[src/rtl/tx_logic_2.sv]
// tx_logic_2: transmit-side flit distributor.
// Drains a show-ahead output FIFO and pushes each flit to one of five port
// channels with a level req/ack handshake. The destination port comes from
// the low three bits of the flit. Port values 5..7 are counted as drops and
// never raise a request. Flits are always delivered in FIFO order.
module tx_logic_2 #(
    parameter int SIZE   = 8,
    parameter int DROP_W = 8
) (
    input  logic                clk,
    input  logic                reset,
    input  logic                fifo_empty,
    input  logic [SIZE-1:0]     fifo_data_out,
    output logic                fifo_read,
    output logic [4:0]          push_req,
    input  logic [4:0]          push_ack,
    output logic [SIZE*5-1:0]   push_data,
    output logic                busy,
    output logic [DROP_W-1:0]   drop_count
);

    localparam int NUM_PORTS = 5;

    typedef enum logic {
        IDLE,
        SEND
    } state_t;

    state_t              state_q, state_d;
    logic [SIZE-1:0]     flit_q, flit_d;
    logic [2:0]          sel_q, sel_d;
    logic [4:0]          req_q, req_d;
    logic                busy_q, busy_d;
    logic [DROP_W-1:0]   drop_q, drop_d;

    logic                ackSel;
    logic [2:0]          popSel;
    logic                popValid;
    logic [4:0]          popReq;
    logic [DROP_W-1:0]   dropInc;

    // Pick out the acknowledge of the port we are currently driving; acks on
    // any other port must not complete the transfer.
    always_comb begin
        ackSel = 1'b0;
        for (int p = 0; p < NUM_PORTS; p++) begin
            if (sel_q == 3'(p)) begin
                ackSel = push_ack[p];
            end
        end
    end

    // Decode the head flit's port field into a one-hot request, empty when
    // the field names a port that does not exist.
    always_comb begin
        popSel   = fifo_data_out[2:0];
        popValid = (popSel < 3'(NUM_PORTS));
        popReq   = '0;
        for (int p = 0; p < NUM_PORTS; p++) begin
            popReq[p] = popValid && (popSel == 3'(p));
        end
    end

    // The drop counter sticks at all-ones instead of wrapping.
    always_comb begin
        if (drop_q == {DROP_W{1'b1}}) begin
            dropInc = drop_q;
        end else begin
            dropInc = drop_q + DROP_W'(1);
        end
    end

    // Pop the FIFO whenever nothing is held, or the held flit is being
    // accepted this edge, so back-to-back flits stream at one per cycle.
    always_comb begin
        fifo_read = !reset && !fifo_empty &&
                    ((state_q == IDLE) || ((state_q == SEND) && ackSel));
    end

    // Next-state logic: load the head flit on every pop, otherwise hold the
    // current request until its own port acknowledges it.
    always_comb begin
        state_d = state_q;
        flit_d  = flit_q;
        sel_d   = sel_q;
        req_d   = req_q;
        busy_d  = busy_q;
        drop_d  = drop_q;

        if (fifo_read) begin
            flit_d = fifo_data_out;
            sel_d  = popSel;
            if (popValid) begin
                state_d = SEND;
                req_d   = popReq;
                busy_d  = 1'b1;
            end else begin
                state_d = IDLE;
                req_d   = '0;
                busy_d  = 1'b0;
                drop_d  = dropInc;
            end
        end else if ((state_q == SEND) && ackSel) begin
            state_d = IDLE;
            req_d   = '0;
            busy_d  = 1'b0;
        end
    end

    // State and registered outputs; reset discards any held flit outright.
    always_ff @(posedge clk) begin
        if (reset) begin
            state_q <= IDLE;
            flit_q  <= '0;
            sel_q   <= '0;
            req_q   <= '0;
            busy_q  <= 1'b0;
            drop_q  <= '0;
        end else begin
            state_q <= state_d;
            flit_q  <= flit_d;
            sel_q   <= sel_d;
            req_q   <= req_d;
            busy_q  <= busy_d;
            drop_q  <= drop_d;
        end
    end

    // Each port slice carries the held flit only while that port is
    // requested, so every unselected slice reads as zero.
    always_comb begin
        push_data = '0;
        for (int p = 0; p < NUM_PORTS; p++) begin
            if (req_q[p]) begin
                push_data[SIZE*p +: SIZE] = flit_q;
            end
        end
    end

    assign push_req   = req_q;
    assign busy       = busy_q;
    assign drop_count = drop_q;

endmodule

[config.mk]
export PLATFORM = asap7
export DESIGN_NAME = tx_logic_2
export DESIGN_NICKNAME = d
export VERILOG_FILES = /design/src/rtl/tx_logic_2.sv
export SDC_FILE = /design/constraint.sdc
export NUM_CORES = 1
export LEC_CHECK = 0
export BUFFER_PORTS_ARGS = -buffer_cell BUFx4_ASAP7_75t_R
export CAP_MARGIN = 20
export CORE_UTILIZATION = 49
export CORNER = TC
export DETAILED_ROUTE_END_ITERATION = 8
export PLACE_DENSITY = 0.82
export SLEW_MARGIN = 10
export SYNTH_ARGS = -nofsm -noshare
export SYNTH_HDL_FRONTEND = slang
export SYNTH_SLANG_ARGS = --single-unit
[constraint.sdc]
# times in ps, capacitances in fF
create_clock -name clk -period 370 [get_ports clk]
set_clock_uncertainty 10 [all_clocks]
set_input_delay 111 -clock clk [delete_from_list [all_inputs] [get_ports clk]]
set_output_delay 111 -clock clk [all_outputs]
set_load 5 [all_outputs]
==> impl_metrics.yaml, run 1 <==
status:
  outcome: "finished, violations left"
  violations: "negative setup slack"
final_layout:
  area_growth_pct: 38.3
  fill_cells: 235
  nets: 263
  final_cells: 292
  finalInstanceArea_um2: 28.8
  diodes: 0
  drive_above_1_share: 0.455
sta:
  period_share: 1.05
  worst_slew_pin_slew_ps: 103
  fin_ws_ps: -18.3
  rsz0062_at_grt: "yes"
  final-setup-viol-count: 1
  hold_viol_final: 0
  slew_viol_final: 0
  setup_tns_ps: -18.3
  whs_ps: 46.7
  max_freq_mhz: 2580
  slew_headroom: 0.678
  fin_crit_ps: 388
worst_setup_path:
  crit_chain: "AND2x2 > AO21x1 > AO221x1 > NAND2x2 > INVx2 > BUFx6f"
  crit_type: "reg -> out"
  crit_family: "flip-flops"
  start_kind: "flip-flop"
  max_stage_delay_ps: 76
  slowest_stage: "DFFHQNx1"
  arrival_ps: 267
  path_max_fanout: 5
  path_buf_inv: 2
  critPathCaptureType: "output pin"
  critPathRequiredTime_ps: 249
cts:
  clk_pin_slew_ps: 41
  h-tree-depth: 1
  postCtsHoldBufs: 0
  cts_inserted_buffers: 3
  clock_latency_ps: 50
  cts_root_buf: "BUFx2"
  cts_tree: "done"
  clock_sinks: 22
  max-clock-path-buffers: 2
global_routing:
  grt_pass1_wl_um: 763
  grt.overflow.total: 0
  first_global_vias: 1690
  grt_usage: 0.0851
  grt_start_max_net_pins: 18
power:
  ir_drop_mv: 2.51
  p_per_area_nw_per_um2: 5160
  p_leak_uw: 0.0311
placement:
  hpwlAfterDp_um: 396
  placed_area_um2: 28.4
  port_buffers: 70
  gp_congestion: 0.511
  dp_slack_ps: -25.6
  dpl.cell_count: 288
synthesis:
  synthTopCellsByArea: "DFFHQNx1 31%, NOR2x1 21%, INVx1 4.6%, AO21x1 4.2%, BUFx2 3.9%"
  syn-cell-area_um2: 20.8
  yosysMostFrequentCell: "NOR2x1"
  synth_top_area_share: 0.308
  syn_area_per_cell_um2: 0.116
  synth.largest_area_cell: "DFFHQNx1"
  syn-instance-count: 179
  async_flop_share: 0
  yosys.cell_types.count: 31
  yosysWarnings: 1
  ys_seq_elements: 22
  ys_seq_area_frac: 0.308
  ys.flop_type: "DFFHQNx1"
  syn_nets: 195
  synth_commonest_cells: "49 x NOR2x1, 22 x DFFHQNx1, 22 x INVx1, 11 x BUFx2, 10 x AO21x1"
job:
  drv_cap: 0
floorplanning:
  rows: 23
  dieArea_um2: 72.5
  fp.dieH_um: 8.52
  die-width_um: 8.52
  core_area_um2: 40.2
  ioPinCount: 71
  start_util: 0.517
routing:
  viasPerCell: 6.09
  ant_nets: 0
  post-route-drc-count: 0
  first_pass_iters: 2
  wl_per_cell_um: 1.65
  drtIter0Drc: 50
  vias: 1779
  totalWireLength_um: 483
hold_path:
  hold_class: "reg -> reg"
[report_power, final]
group          switching, uW  total (uW)  internal [uW]
Combinational           18.5        36.1           17.6
Clock                   22.8        32.4           9.58
Sequential              6.30        79.9           73.6
Total                   47.6         148            101
[worst reg2reg max path: cells and delay by family, from the launching register on]
family	cells	stage delay, ps
AO/OA/AOI/OAI	3	87
flip-flops	1	77
AND/OR/NAND/NOR	2	71
buffers and inverters	1	42
[per-layer routing]
layer,up-vias,share of wire,global-route usage,wire [um]
M7,-,0,0,0
M5,0,0.041,0.0294,20
M6,0,0,0,0
M4,47,0.11,0.0345,53
M1,722,-,-,-
M2,888,0.37,0.185,180
M3,122,0.47,0.165,229
[path summary, 6_finish.rpt]
| check | endpoint | startpoint | depth (start not counted) | slack (ps) |
|---|---|---|---|---|
| worst min register to register | drop_count[0] | drop_count[0] | 1 | 47 |
| worst min-delay path | drop_count[0] | drop_count[0] | 1 | 47 |
| worst max register to register | push_req[1] | flit_q[1] | 6 | 71 |
| worst max-delay path | fifo_read | flit_q[1] | 6 | -18 |
[placed cells by master (no fill, tap or decap), types with 6 or more instances in the layout]
cell type  Yosys  routed
AND3x1         7       7
NOR2x1        49      49
AO21x1        10      10
AO21x2         6       6
BUFx3          0      10
DFFHQNx1      22      22
INVx1         22      20
BUFx4          0      69
[registers in the layout, summed over array words and instances (netlist names)]
name,count
flit_q,8
busy,1
drop_count,8
push_req,5
[through the flow]
| step | total power [uW] | utilization |
|---|---|---|
| detailed placement | 119 | 0.706 |
| floorplan | 110 | - |
| global route | 152 | 0.715 |
| finish | 148 | 0.715 |
| CTS | 149 | 0.715 |
| global placement | 119 | 0.706 |
[layout make-up]
cell class	count	area, um2	share of cell area
multi-input cells	118	11.7	0.405
repair buffers	80	8.06	0.280
flip-flops and latches	22	6.42	0.223
well taps	46	1.34	0.0466
inverters	22	0.991	0.0345
clock buffers	3	0.219	0.00760
clock inverters	1	0.0729	0.00253
[logic make-up (layout without fill, tap and decap cells)]
group	Yosys count	after routing	share of synthesized area
buffers and inverters	39	106	0.131
flip-flops	22	22	0.308
AO/OA/AOI/OAI	36	36	0.198
AND/OR/NAND/NOR	82	82	0.362
[what timing repair did]
item                       4_1_cts  5_1_grt
pin swaps                        4        1
setup endpoints to repair        1        1
setup buffers                    0        0
resized for setup                3        0
No activity file was read; power rests on OpenSTA's default activity.
==> run 2: changes to the inputs <==
Settings changed: CORE_UTILIZATION 49 to 44, PLACE_DENSITY 0.82 to 0.78.
Clock period 370 ps to 340 ps, I/O delays scaled along.
==> impl_metrics.yaml, run 2 (same netlist as run 1, synthesis figures left out) <==
cts:
  cts_root_buf: "BUFx2"
  cts_inserted_buffers: 3
  postCtsHoldBufs: 0
  clock_sinks: 22
  clk_pin_slew_ps: 40
  clock_latency_ps: 48
  max-clock-path-buffers: 2
  h-tree-depth: 1
  cts_tree: "done"
sta:
  slew_headroom: 0.674
  max_freq_mhz: 2640
  final-setup-viol-count: 1
  worst_slew_pin_slew_ps: 104
  fin_ws_ps: -39.1
  slew_viol_final: 0
  hold_viol_final: 0
  rsz0062_at_grt: "yes"
  fin_crit_ps: 379
  period_share: 1.12
routing:
  viasPerCell: 5.96
  ant_nets: 0
  first_pass_iters: 2
  wl_per_cell_um: 1.66
  drtIter0Drc: 31
  post-route-drc-count: 0
  totalWireLength_um: 496
  vias: 1782
status:
  violations: "negative setup slack"
  outcome: "finished, violations left"
worst_setup_path:
  start_kind: "flip-flop"
  r2r_cells: 6
  arrival_ps: 267
  max_stage_delay_ps: 75
  reg2reg_slack_ps: 43
  slowest_stage: "DFFHQNx1"
  critPathCaptureType: "output pin"
  path_max_fanout: 5
  crit_type: "reg -> out"
  crit_end: "fifo_read"
  timing.rr.end: "push_req[0]"
  crit_chain: "AND2x4 > AO21x1 > AO221x1 > NAND2x2 > INVx3 > BUFx6f"
  startpoint: "flit_q[1]"
  rr_startpoint: "flit_q[1]"
  critPathRequiredTime_ps: 228
final_layout:
  final_cells: 299
  diodes: 0
  fill_cells: 275
  nets: 266
  area_growth_pct: 40.9
  final_cell_mix: "69 x BUFx4, 49 x NOR2x1, 22 x DFFHQNx1"
  multi_input_area_um2: 11.7
  finalInstanceArea_um2: 29.3
  layout_commonest_cell: "BUFx4"
  drive_above_1_share: 0.458
  regArea_um2: 6.42
placement:
  hpwlAfterDp_um: 400
  gp_congestion: 0.486
  port_buffers: 70
  placed_area_um2: 28.8
  dpl.cell_count: 293
power:
  internal_power_uw: 115
  p_leak_uw: 0.0318
  swShare: 0.311
  p_per_area_nw_per_um2: 5710
  ir_drop_mv: 1.62
  power_uw: 167
  seqPwrFrac: 0.520
  netSwitchingPower_uw: 52.1
  p_clk_frac: 0.235
  combPwrFrac: 0.245
global_routing:
  grt.overflow.total: 0
  grt_usage: 0.0766
  grt_pass1_wl_um: 773
  first_global_vias: 1713
  grt_start_max_net_pins: 18
floorplanning:
  rows: 25
  ioPinCount: 71
  fp.dieH_um: 8.88
  start_util: 0.453
  core_area_um2: 45.9
  dieArea_um2: 78.8
  die-width_um: 8.88
hold_path:
  holdCritStartpoint: "drop_count[0]"
  hold_class: "reg -> reg"
job:
  drv_cap: 0
[run 2: area by class of cell]
type,instances,share of cell area
well taps,50,0.0498
multi-input cells,118,0.400
clock buffers,4,0.0114
repair buffers,83,0.286
inverters,22,0.0338
flip-flops and latches,22,0.219
[run 2: how the worst min path moves through the flow]
| stage | cells past startpoint | slack (ps) | endpoint |
|---|---|---|---|
| floorplan | 1 | 45 | drop_count[7] |
| global placement | 1 | 48 | drop_count[0] |
| CTS | 1 | 48 | drop_count[0] |
| finish | 1 | 48 | drop_count[0] |
| global route | 1 | 50 | drop_count[0] |
| detailed placement | 1 | 49 | drop_count[0] |
[run 2: metrics by stage]
| step | util | setup TNS (ps) | setup WS (ps) | hold slack, ps |
|---|---|---|---|---|
| 3_5_place_dp | 0.626 | -39.2 | -36.7 | 49.3 |
| 5_1_grt | 0.638 | -50.0 | -50.0 | 50.1 |
| 6_report | 0.638 | -39.1 | -39.1 | 47.8 |
| 2_1_floorplan | - | -8.11 | -8.11 | 45.3 |
| 4_1_cts | 0.638 | -39.1 | -39.1 | 47.6 |
| 3_3_place_gp | 0.626 | -38.9 | -36.5 | 48.2 |
[run 2: worst max-delay path: cells and delay by family (launching register included)]
family / cells / cell delay (ps)
buffers and inverters: 2 / 27
flip-flops: 1 / 75
AO/OA/AOI/OAI: 2 / 65
AND/OR/NAND/NOR: 2 / 49
[run 2: power by group through the flow]
stage / sequential, uW / combinational, uW / clock [uW]
after CTS: 87.1 / 41.1 / 39.2
final: 87.0 / 41.0 / 39.2
after global routing: 87.4 / 42.5 / 41.1
after detailed placement: 90.6 / 39.9 / 0
after floorplan: 84.8 / 35.3 / 0
after global placement: 90.6 / 39.6 / 0
[run 2: per-layer routing]
metal | share of wire | track usage | vias to the layer above | wire length (um)
M1 | - | - | 728 | -
M2 | 0.38 | 0.160 | 877 | 186
M4 | 0.091 | 0.0201 | 46 | 45
M5 | 0.065 | 0.0354 | 0 | 32
M3 | 0.47 | 0.156 | 131 | 231
M6 | 0 | 0 | 0 | 0
M7 | 0 | 0 | - | 0
[run 2: what timing repair did]
item / in CTS / in global routing
setup endpoints to repair: 1 / 1
gates resized for setup: 2 / 0
pin swaps: 6 / 0
setup buffers: 2 / 0
